<file path="src/rtl/serial_pkg.sv">
// Shared types and default constants for the dice roller's serial receive path.
package serial_pkg;

  typedef enum logic [1:0] {
    IDLE  = 2'd0,
    START = 2'd1,
    DATA  = 2'd2,
    STOP  = 2'd3
  } rx_state_e;

  localparam int CYCLES_PER_BIT_DEF = 10;
  localparam int DATA_BITS_DEF      = 7;

endpackage

</file>
<file path="src/rtl/rx_shift_reg.sv">
// Receive shift register: each strobe shifts the sampled bit in at the MSB, so an
// LSB-first frame ends up right-aligned after DATA_BITS strobes.
module rx_shift_reg
  import serial_pkg::*;
#(
  parameter int DATA_BITS = DATA_BITS_DEF
) (
  input  logic                 clk,
  input  logic                 reset,
  input  logic                 clear_i,
  input  logic                 shift_i,
  input  logic                 bit_i,
  output logic [DATA_BITS-1:0] word_o
);

  logic [DATA_BITS-1:0] word_q;

  // NOTE: flops use non-blocking assignments so every register samples pre-edge values.
  always_ff @(posedge clk or posedge reset) begin
    if (reset) begin
      word_q <= '0;
    end else if (clear_i) begin
      word_q <= '0;
    end else if (shift_i) begin
      word_q <= {bit_i, word_q[DATA_BITS-1:1]};
    end
  end

  assign word_o = word_q;

endmodule

</file>
<file path="src/rtl/serial_rx_ctrl.sv">
// Serial receive controller: synchronizer, start/data/stop FSM with mid-bit sampling,
// and a valid/ready output register that flags framing errors and overruns.
module serial_rx_ctrl
  import serial_pkg::*;
#(
  parameter int CYCLES_PER_BIT = CYCLES_PER_BIT_DEF,
  parameter int DATA_BITS      = DATA_BITS_DEF
) (
  input  logic                 clk,
  input  logic                 reset,
  input  logic                 i_rx,
  input  logic                 i_ready,
  output logic [DATA_BITS-1:0] o_data,
  output logic                 o_valid,
  output logic                 o_busy,
  output logic                 o_frame_err,
  output logic                 o_overrun
);

  localparam int CNT_W = $clog2(CYCLES_PER_BIT);
  localparam int BIT_W = $clog2(DATA_BITS + 1);
  localparam logic [CNT_W-1:0] HALF_LAST = CNT_W'(CYCLES_PER_BIT / 2 - 1);
  localparam logic [CNT_W-1:0] BIT_LAST  = CNT_W'(CYCLES_PER_BIT - 1);
  localparam logic [BIT_W-1:0] LAST_BIT  = BIT_W'(DATA_BITS - 1);

  rx_state_e            state_q;
  logic [CNT_W-1:0]     cnt_q;
  logic [BIT_W-1:0]     bit_cnt_q;
  logic                 rx_meta_q, rx_s_q, rx_d_q;
  logic                 busy_q, valid_q, frame_err_q, overrun_q;
  logic [DATA_BITS-1:0] data_q;
  logic [DATA_BITS-1:0] word;
  logic                 shift_en, shift_clr;

  // The line idles high, so the synchronizer resets to 1 to avoid a phantom start edge.
  always_ff @(posedge clk or posedge reset) begin
    if (reset) begin
      rx_meta_q <= 1'b1;
      rx_s_q    <= 1'b1;
      rx_d_q    <= 1'b1;
    end else begin
      rx_meta_q <= i_rx;
      rx_s_q    <= rx_meta_q;
      rx_d_q    <= rx_s_q;
    end
  end

  assign shift_en  = (state_q == DATA)  && (cnt_q == BIT_LAST);
  assign shift_clr = (state_q == START) && (cnt_q == HALF_LAST) && !rx_s_q;

  rx_shift_reg #(.DATA_BITS(DATA_BITS)) u_shift (
    .clk    (clk),
    .reset  (reset),
    .clear_i(shift_clr),
    .shift_i(shift_en),
    .bit_i  (rx_s_q),
    .word_o (word)
  );

  always_ff @(posedge clk or posedge reset) begin
    if (reset) begin
      state_q     <= IDLE;
      cnt_q       <= '0;
      bit_cnt_q   <= '0;
      busy_q      <= 1'b0;
      data_q      <= '0;
      valid_q     <= 1'b0;
      frame_err_q <= 1'b0;
      overrun_q   <= 1'b0;
    end else begin
      frame_err_q <= 1'b0;
      overrun_q   <= 1'b0;
      // A load later in this block overrides the consume-clear when both happen at once.
      if (valid_q && i_ready) valid_q <= 1'b0;

      case (state_q)
        IDLE: begin
          if (rx_d_q && !rx_s_q) begin
            state_q <= START;
            cnt_q   <= '0;
            busy_q  <= 1'b1;
          end
        end
        START: begin
          if (cnt_q == HALF_LAST) begin
            cnt_q     <= '0;
            bit_cnt_q <= '0;
            if (!rx_s_q) begin
              state_q <= DATA;
            end else begin
              state_q <= IDLE;
              busy_q  <= 1'b0;
            end
          end else begin
            cnt_q <= cnt_q + 1'b1;
          end
        end
        DATA: begin
          if (cnt_q == BIT_LAST) begin
            cnt_q     <= '0;
            bit_cnt_q <= bit_cnt_q + 1'b1;
            if (bit_cnt_q == LAST_BIT) state_q <= STOP;
          end else begin
            cnt_q <= cnt_q + 1'b1;
          end
        end
        STOP: begin
          if (cnt_q == BIT_LAST) begin
            cnt_q   <= '0;
            state_q <= IDLE;
            busy_q  <= 1'b0;
            if (!rx_s_q) begin
              frame_err_q <= 1'b1;
            end else if (!valid_q || i_ready) begin
              data_q  <= word;
              valid_q <= 1'b1;
            end else begin
              overrun_q <= 1'b1;
            end
          end else begin
            cnt_q <= cnt_q + 1'b1;
          end
        end
        default: state_q <= IDLE;
      endcase
    end
  end

  assign o_data      = data_q;
  assign o_valid     = valid_q;
  assign o_busy      = busy_q;
  assign o_frame_err = frame_err_q;
  assign o_overrun   = overrun_q;

endmodule

</file>
<file path="config.mk">
export PLATFORM = ihp-sg13g2
export DESIGN_NAME = serial_rx_ctrl
export DESIGN_NICKNAME = d
export VERILOG_FILES = /design/src/rtl/serial_pkg.sv /design/src/rtl/rx_shift_reg.sv /design/src/rtl/serial_rx_ctrl.sv
export SDC_FILE = /design/constraint.sdc
export NUM_CORES = 1
export LEC_CHECK = 0
export BUFFER_PORTS_ARGS = -buffer_cell sg13g2_buf_1
export CAP_MARGIN = 20
export CORE_MARGIN = 20
export CORE_UTILIZATION = 47
export DETAILED_ROUTE_END_ITERATION = 8
export PLACE_DENSITY = 0.68
export SETUP_SLACK_MARGIN = 0.05
export SLEW_MARGIN = 20
export SYNTH_ARGS = -nofsm -noshare
export SYNTH_HDL_FRONTEND = slang
export SYNTH_HIERARCHICAL = 1
export SYNTH_SLANG_ARGS = --single-unit
</file>
<file path="constraint.sdc">
create_clock -name clk -period 1.3 [get_ports clk]
set_input_delay 0.13 -clock clk [delete_from_list [all_inputs] [get_ports clk]]
set_output_delay 0.13 -clock clk [all_outputs]
set_load 0.005 [all_outputs]
</file>
==> results.json, run 1 <==
{
  "die_area_mm2": 0.0126,
  "core_mm2": 0.00490,
  "cts_buffers": 9,
  "period_minus_slack_ns": 1.13,
  "area_growth_pct": 11.2,
  "worstSetupEndpointType": "register",
  "hp-class": "primary input to register",
  "ctsRootBufferMaster": "buf_4",
  "rows": 18,
  "yosys.area.top_type": "dfrbpq_1",
  "synthTopCellsByCount": "30 x dfrbpq_1, 15 x nand2_1, 12 x a21oi_1",
  "synth_top_area_frac": 0.597,
  "setup_viol": 0,
  "maxCapViolations": 0,
  "worst_pin_slew_ns": 0.249,
  "rsz0062_at_grt": "false",
  "cp_data_required_time_ns": 1.40,
  "synth_cell_type_count": 24,
  "drv_fanout": 0,
  "grt_max_degree": 9,
  "antenna_cells": 0,
  "dp_hpwl_mm": 2.76,
  "io_buffers": 14,
  "routabilityCongestion": 0.464,
  "grt_pass1_vias": 969,
  "avgSynthCellArea_um2": 19.2,
  "critical-path-max-stage-delay_ns": 0.24,
  "worstPathArrival_ns": 1.22,
  "cts_resized": 0,
  "finalMaxSlewViolations": 0,
  "yosysMostFrequentCell": "dfrbpq_1",
  "die_h_um": 112,
  "drtIter0Drc": 62,
  "p_leak_nw": 146,
  "syn_inst": 128,
  "power.density_mw_per_mm2": 864,
  "vdd_drop_max_uv": 6810,
  "path_clk_slew_ns": 0.03,
  "max_freq_ghz": 0.887,
  "grt_overflow_total": 0,
  "crit_chain": "nand3b_1 -> buf_4 -> or3_1 -> nor2b_2 -> mux2_1",
  "fin_tns_setup_ns": 0,
  "crit_slowest_cell": "dfrbpq_1",
  "cts_tree": "built",
  "final_nets": 166,
  "finalClockSkew_ns": 0.00334,
  "via_per_inst": 6.00,
  "wire_per_inst_um": 22.7,
  "tap_cells": 0,
  "status": "completed",
  "hold_viol": 0,
  "finalPower_mw": 2.36,
  "grt_use_total": 0.0453,
  "synth_top_cells_by_area": "dfrbpq_1 60%, mux2_1 6.6%, nand2_1 4.4%",
  "die_w_um": 112,
  "yosys_warnings": 4,
  "vias": 972,
  "cts_sinks": 30,
  "ys_ff_latch": 30,
  "final_antenna_net_count": 0,
  "cp_max_fo": 7,
  "antenna_found_initial": 0,
  "syn_nets": 132,
  "layout-drive-gt1-share": 0.0741,
  "period_share": 0.868,
  "h-tree-depth": 3,
  "clk_path_buf_depth": 2,
  "synth-main-ff-cell": "dfrbpq_1",
  "postCtsHoldBufs": 0,
  "clk_latency_ns": 0.21,
  "start_util": 0.502,
  "first_pass_iters": 4,
  "syn_area_mm2": 0.00246,
  "num_io_pins": 15,
  "max-slew-margin-rel": 0.901,
  "crit_path_start_kind": "register",
  "drc": 0,
  "wirelength_mm": 3.68,
  "ys_seq_area_frac": 0.597,
  "grt_pass1_wl_mm": 6.00,
  "crit_type": "register to register"
}
## cells by family (layout without fill, tap and decap cells)
logic type,after synthesis,count (layout),synth area share
muxes,9,9,0.0664
and+or+nand+nor,51,51,0.185
AOI/OAI and AO/OA,25,25,0.0966
DFF,30,30,0.597
xor gates and xnor gates,2,2,0.0118
buffers and inverters,11,45,0.0428
## cell type report
type	count	area (µm²)
clock inverter	2	10.9
multi-input combinational	87	885
sequential	30	1470
clock buffer	9	131
fill	272	2160
inverter	8	43.5
timing repair buffer	26	196
## power breakdown
part	internal, mW	switching, mW
registers	1.43	0.103
clock network	0.257	0.202
logic	0.188	0.184
total	1.87	0.489
## state kept, by name, indices dropped and copies added (netlist names)
register        count
o_frame_err         1
u_shift/word_o      7
o_busy              1
rx_d_q              1
state_q             2
rx_s_q              1
cnt_q               4
o_valid             1
o_overrun           1
o_data              7
bit_cnt_q           3
rx_meta_q           1
## worst max-delay path: cells and delay by family (launching register included)
kind | cells | cell delay, ns
buffers and inverters | 1 | 0.10
multiplexers | 1 | 0.20
AND/OR/NAND/NOR | 3 | 0.46
flip-flops | 1 | 0.24
## stage by stage
step	worst slack, ns	util	hold slack [ns]	cells	instance area [µm²]
2_1_floorplan	0.273	-	0.181	128	2460
3_3_place_gp	0.147	0.522	0.185	147	2560
3_5_place_dp	0.103	0.522	0.187	147	2560
4_1_cts	0.101	0.551	0.0144	158	2700
5_1_grt	0.0927	0.559	0.00200	162	2740
6_report	0.172	0.559	0.0214	162	2740
## cells in the final DEF, fill, tap and decap left out, types with 2 or more instances in the layout
| cell type | netlist | final |
|---|---|---|
| mux2_1 | 9 | 9 |
| nand2_1 | 15 | 15 |
| nor2_1 | 6 | 6 |
| a22oi_1 | 2 | 2 |
| dfrbpq_1 | 30 | 30 |
| and2_1 | 3 | 3 |
| o21ai_1 | 9 | 9 |
| nor3_1 | 2 | 2 |
| nor2b_1 | 2 | 2 |
| or2_1 | 3 | 3 |
| buf_1 | 0 | 25 |
| xnor2_1 | 2 | 2 |
| a21oi_1 | 12 | 12 |
| inv_1 | 8 | 10 |
| or3_1 | 2 | 2 |
| nand2b_1 | 11 | 11 |
| a21o_1 | 2 | 2 |
| buf_4 | 1 | 10 |
| nand3b_1 | 2 | 2 |
## layer usage
| layer | vias to the layer above | track usage | wire [µm] |
|---|---|---|---|
| Metal5 | - | 0 | 0 |
| Metal4 | 0 | 0 | 118 |
| Metal3 | 27 | 0.0710 | 1580 |
| Metal2 | 423 | 0.116 | 1980 |
| Metal1 | 522 | - | - |
## final timing paths
| kind | from | end | slack [ns] | cells after the start |
|---|---|---|---|---|
| max | cnt_q[0] | o_data[6] | 0.17 | 5 |
| min | i_rx | rx_meta_q | 0.02 | 2 |
| max reg2reg | cnt_q[0] | o_data[6] | 0.17 | 5 |
| min reg2reg | rx_meta_q | rx_s_q | 0.20 | 0 |
| max in group asynchronous | reset | o_data[6] | 0.79 | 3 |
| min in group asynchronous | reset | o_data[0] | 0.22 | 2 |
## repair_timing
item,4_1_cts,5_1_grt
endpoints found under the setup margin,0,14
hold endpoints to repair,0,0
setup buffers,0,4
No activity file was read; power rests on OpenSTA's default activity.
==> run 2: changes to the inputs <==
HOLD_SLACK_MARGIN = 0.03   (was unset)
==> run 2 against run 1 <==
Effect of this change:
- register-to-register slack barely moved
- via count rose by 0.51%
- die area did not move
- final cell count rose by 0.62%
- power rose by 0.10%
- worst hold slack improved by 0.11 ns
- highest routed layer unchanged
==> results.json, run 2 (synthesized netlist as in run 1, its figures left out) <==
{
  "status": "completed",
  "worstSetupEndpointType": "register",
  "drc": 0,
  "r2r_slack_ns": 0.17,
  "start_util": 0.502,
  "via_per_inst": 5.99,
  "fill_cells": 272,
  "cts_tree": "built",
  "cp-startpoint": "cnt_q[0]",
  "crit_end": "o_data[6]",
  "crit_path_start_kind": "register",
  "period_minus_slack_ns": 1.13,
  "maxCapViolations": 0,
  "antenna_cells": 0,
  "final_antenna_net_count": 0,
  "grt_pass1_vias": 973,
  "max_freq_ghz": 0.886,
  "whs_ns": 0.128,
  "h-tree-depth": 3,
  "die_h_um": 112,
  "antenna_found_initial": 0,
  "setup_viol": 0,
  "wirelength_mm": 3.69,
  "finalMaxSlewViolations": 0,
  "r2r_end": "o_data[6]",
  "fin_tns_setup_ns": 0,
  "die_area_mm2": 0.0126,
  "finalClockSkew_ns": 0.00342,
  "power.density_mw_per_mm2": 859,
  "hp-class": "primary input to register",
  "grt_max_degree": 9,
  "cp_max_fo": 7,
  "wire_per_inst_um": 22.6,
  "clk_path_buf_depth": 2,
  "cts_resized": 0,
  "p_leak_nw": 145,
  "vdd_drop_max_uv": 6810,
  "placed_area_mm2": 0.00256,
  "rows": 18,
  "max-slew-margin-rel": 0.901,
  "period_share": 0.868,
  "worst_pin_slew_ns": 0.249,
  "layout-drive-gt1-share": 0.0736,
  "cts_buffers": 9,
  "core_mm2": 0.00490,
  "first_pass_iters": 4,
  "cts_sinks": 30,
  "dp_hpwl_mm": 2.76,
  "grt_use_total": 0.0452,
  "clk_latency_ns": 0.22,
  "layout_commonest_cell": "dfrbpq_1",
  "hold_viol": 0,
  "grt_pass1_wl_mm": 6.00,
  "final_cell_mix": "30 x dfrbpq_1, 25 x buf_1, 15 x nand2_1",
  "grt_overflow_total": 0,
  "path_clk_slew_ns": 0.03,
  "routabilityCongestion": 0.464,
  "final_cell_area_mm2": 0.00275,
  "worst_r2r_path_depth": 5,
  "drtIter0Drc": 69,
  "drv_fanout": 0,
  "io_buffers": 14,
  "area_growth_pct": 11.9,
  "final_nets": 167,
  "r2r_start": "cnt_q[0]",
  "crit_type": "register to register",
  "vias": 977,
  "ctsRootBufferMaster": "buf_4",
  "num_io_pins": 15,
  "rsz0062_at_grt": "false",
  "die_w_um": 112,
  "tap_cells": 0,
  "worstPathArrival_ns": 1.23,
  "cp_data_required_time_ns": 1.40
}
-- run 2: cell count changes in the layout (fill, tap and decap cells not counted) --
| cell | before | now |
|---|---|---|
| dlygate4sd3_1 | 0 | 1 |
-- run 2: per-stage QoR --
| stage | instances | util | power, mW | setup WS, ns |
|---|---|---|---|---|
| global placement | 147 | 0.522 | 1.88 | 0.147 |
| detailed placement | 147 | 0.522 | 1.90 | 0.103 |
| finish | 163 | 0.562 | 2.37 | 0.172 |
| CTS | 159 | 0.554 | 2.38 | 0.101 |
| global route | 163 | 0.562 | 2.49 | 0.0927 |
| floorplan | 128 | - | 1.81 | 0.273 |
-- run 2: worst max-delay path: stages (launching register included) --
cell      delay (ns)
dfrbpq_1        0.24
nand3b_1        0.11
buf_4           0.10
or3_1           0.17
nor2b_2         0.18
mux2_1          0.20
-- run 2: layout make-up --
type / count / area [µm²] / area share
sequential: 30 / 1470 / 0.534
multi-input combinational: 87 / 885 / 0.322
timing repair buffer: 27 / 212 / 0.0771
clock buffer: 9 / 131 / 0.0475
inverter: 8 / 43.5 / 0.0158
clock inverter: 2 / 10.9 / 0.00396
-- run 2: where the power goes --
| part | switching [mW] | internal [mW] |
|---|---|---|
| logic | 0.183 | 0.189 |
| registers | 0.103 | 1.43 |
| clock network | 0.204 | 0.257 |
| total | 0.490 | 1.88 |
-- run 2: what timing repair did --
item,CTS,global route
setup buffers,0,4
endpoints found under the setup margin,0,14
hold buffers,1,0
hold endpoints to repair,1,0
-- run 2: worst min path at each step --
stage                endpoint  cells past startpoint      start  slack, ns
CTS                 o_overrun                      3    i_ready       0.12
detailed placement     rx_s_q                      0  rx_meta_q       0.19
finish              o_overrun                      3    i_ready       0.13
floorplan           rx_meta_q                      1       i_rx       0.18
global route        o_overrun                      3    i_ready       0.12
global placement       rx_s_q                      0  rx_meta_q       0.19
-- run 2: routing by layer --
| metal | routed length, µm | global-route usage | share of wire | vias to the layer above |
|---|---|---|---|---|
| Metal1 | - | - | - | 524 |
| Metal4 | 92 | 0 | 0.025 | 0 |
| Metal2 | 2010 | 0.116 | 0.54 | 431 |
| Metal5 | 0 | 0 | 0 | - |
| Metal3 | 1590 | 0.0707 | 0.43 | 22 |
==> run 3: changes to the inputs <==
CORE_MARGIN = unset   (was 20)
==> run 3 against run 2 <==
Effect of this change:
- utilization up 0.074 points
- fmax down 2.9%
- register-to-register slack worse by 0.03 ns
- routed wire length down 4.3%
- clock skew about the same
- combinational power up 1%
- setup slack worse by 0.034 ns
- power up 0.43%
- largest cell class unchanged
- largest power group unchanged
==> results.json, run 3 (synthesized netlist as in run 1, its figures left out) <==
{
  "status": "completed",
  "grt_use_total": 0.0491,
  "wl_metal4_um": 92,
  "maxCapViolations": 0,
  "grt_overflow_total": 0,
  "antenna_found_initial": 0,
  "grt_pass1_wl_mm": 5.80,
  "layout_commonest_cell": "dfrbpq_1",
  "die_area_mm2": 0.0115,
  "internal_power_mw": 1.88,
  "r2r_start": "cnt_q[0]",
  "routabilityCongestion": 0.452,
  "p_comb_frac": 0.159,
  "drc": 0,
  "via_per_inst": 5.92,
  "worst_pin_slew_ns": 0.223,
  "setup_viol": 0,
  "crit_type": "register to register",
  "cts_resized": 0,
  "grt_max_degree": 9,
  "ctsRootBufferMaster": "buf_4",
  "rows": 18,
  "cp_max_fo": 8,
  "multi_input_area_um2": 885,
  "power.share.sequential": 0.645,
  "area_growth_pct": 12.0,
  "p_switching_mw": 0.497,
  "p_sw_frac": 0.209,
  "fill_cells": 266,
  "worstPathArrival_ns": 1.25,
  "whs_ns": 0.126,
  "final_cell_mix": "30 x dfrbpq_1, 21 x buf_1, 15 x nand2_1",
  "cts_buffers": 9,
  "antenna_cells": 0,
  "cts_tree": "built",
  "hp-class": "primary input to register",
  "finalClockSkew_ns": 0.00347,
  "hold_start": "i_ready",
  "crit_path_start_kind": "register",
  "final_nets": 165,
  "tap_cells": 0,
  "h-tree-depth": 3,
  "vdd_drop_max_uv": 3610,
  "cp_data_required_time_ns": 1.39,
  "clk_latency_ns": 0.21,
  "rsz0062_at_grt": "false",
  "wire_per_inst_um": 21.9,
  "period_minus_slack_ns": 1.16,
  "fin_tns_setup_ns": 0,
  "hold_viol": 0,
  "start_util": 0.502,
  "worstSetupEndpointType": "register",
  "drv_fanout": 0,
  "metal2_length_mm": 2.10,
  "use_metal3": 0.0659,
  "clk_path_buf_depth": 2,
  "max_freq_ghz": 0.861,
  "path_clk_slew_ns": 0.04,
  "cts_sinks": 30,
  "wirelength_mm": 3.53,
  "power.density_mw_per_mm2": 862,
  "vias": 953,
  "first_pass_iters": 4,
  "grt_use_metal4": 0,
  "p_leak_nw": 147,
  "grtUsagemetal2": 0.140,
  "die_w_um": 107,
  "period_share": 0.894,
  "die_h_um": 107,
  "cp-startpoint": "cnt_q[0]",
  "grt_pass1_vias": 960,
  "grt-busiest-layer": "Metal2",
  "regArea_mm2": 0.00147,
  "num_io_pins": 15,
  "post-place-ws_ns": 0.108,
  "io_buffers": 14,
  "final_antenna_net_count": 0,
  "finalMaxSlewViolations": 0,
  "core_mm2": 0.00490,
  "final_util": 0.563,
  "dp_hpwl_mm": 2.61,
  "wl_metal3_mm": 1.34,
  "fin_ws_ns": 0.138,
  "pwr-share-clk": 0.196,
  "drtIter0Drc": 112,
  "max-slew-margin-rel": 0.911,
  "layout-drive-gt1-share": 0.0870
}
run 3: changes by cell type in the layout (fill, tap and decap cells not counted):
cell / previous run / this run
buf_8: 0 / 1
buf_2: 0 / 1
buf_1: 25 / 21
run 3: worst max-delay path, cell delays in order (launching register included):
cell and delay [ns]:
dfrbpq_1 0.24, nand3b_1 0.12, buf_4 0.11, nor3_2 0.16, buf_2 0.17, buf_8 0.10
nand2b_1 0.07, a21oi_1 0.06
run 3: area by class of cell:
type	count	area share
Clock inverter	2	0.00395
Clock buffer	9	0.0474
Sequential cell	30	0.533
Inverter	8	0.0158
Multi-Input combinational cell	87	0.321
Timing Repair Buffer	25	0.0783
run 3: path summary, 6_finish.rpt:
check                               endpoint  slack (ns)  cells after the start
min in group asynchronous  u_shift/word_o[0]        0.27                      2
max in group asynchronous          o_data[5]        0.74                      3
setup / recovery           u_shift/word_o[3]        0.14                      7
hold / removal                     o_overrun        0.13                      3
setup reg to reg           u_shift/word_o[3]        0.14                      7
hold reg to reg                       rx_s_q        0.20                      0
run 3: what timing repair did:
action | in CTS | in global routing
hold buffers | 1 | 0
hold endpoints to repair | 1 | 0
setup endpoints to repair | 0 | 12
setup buffers | 0 | 2
run 3: power groups by stage:
stage,Sequential (mW),Combinational [mW],Clock [mW]
floorplan,1.51,0.300,0
global placement,1.54,0.347,0
detailed placement,1.54,0.357,0
CTS,1.53,0.366,0.480
global route,1.55,0.426,0.523
finish,1.53,0.378,0.465
run 3: routing by layer:
layer,vias up,part of all wire
Metal5,-,0
Metal4,0,0.026
Metal3,20,0.38
Metal2,413,0.59
Metal1,520,-
run 3: stage by stage:
stage               cells  power [mW]  instance area (µm²)
floorplan             128        1.81                 2460
global route          161        2.50                 2760
detailed placement    147        1.90                 2580
CTS                   159        2.38                 2730
global placement      147        1.88                 2580
finish                161        2.38                 2760
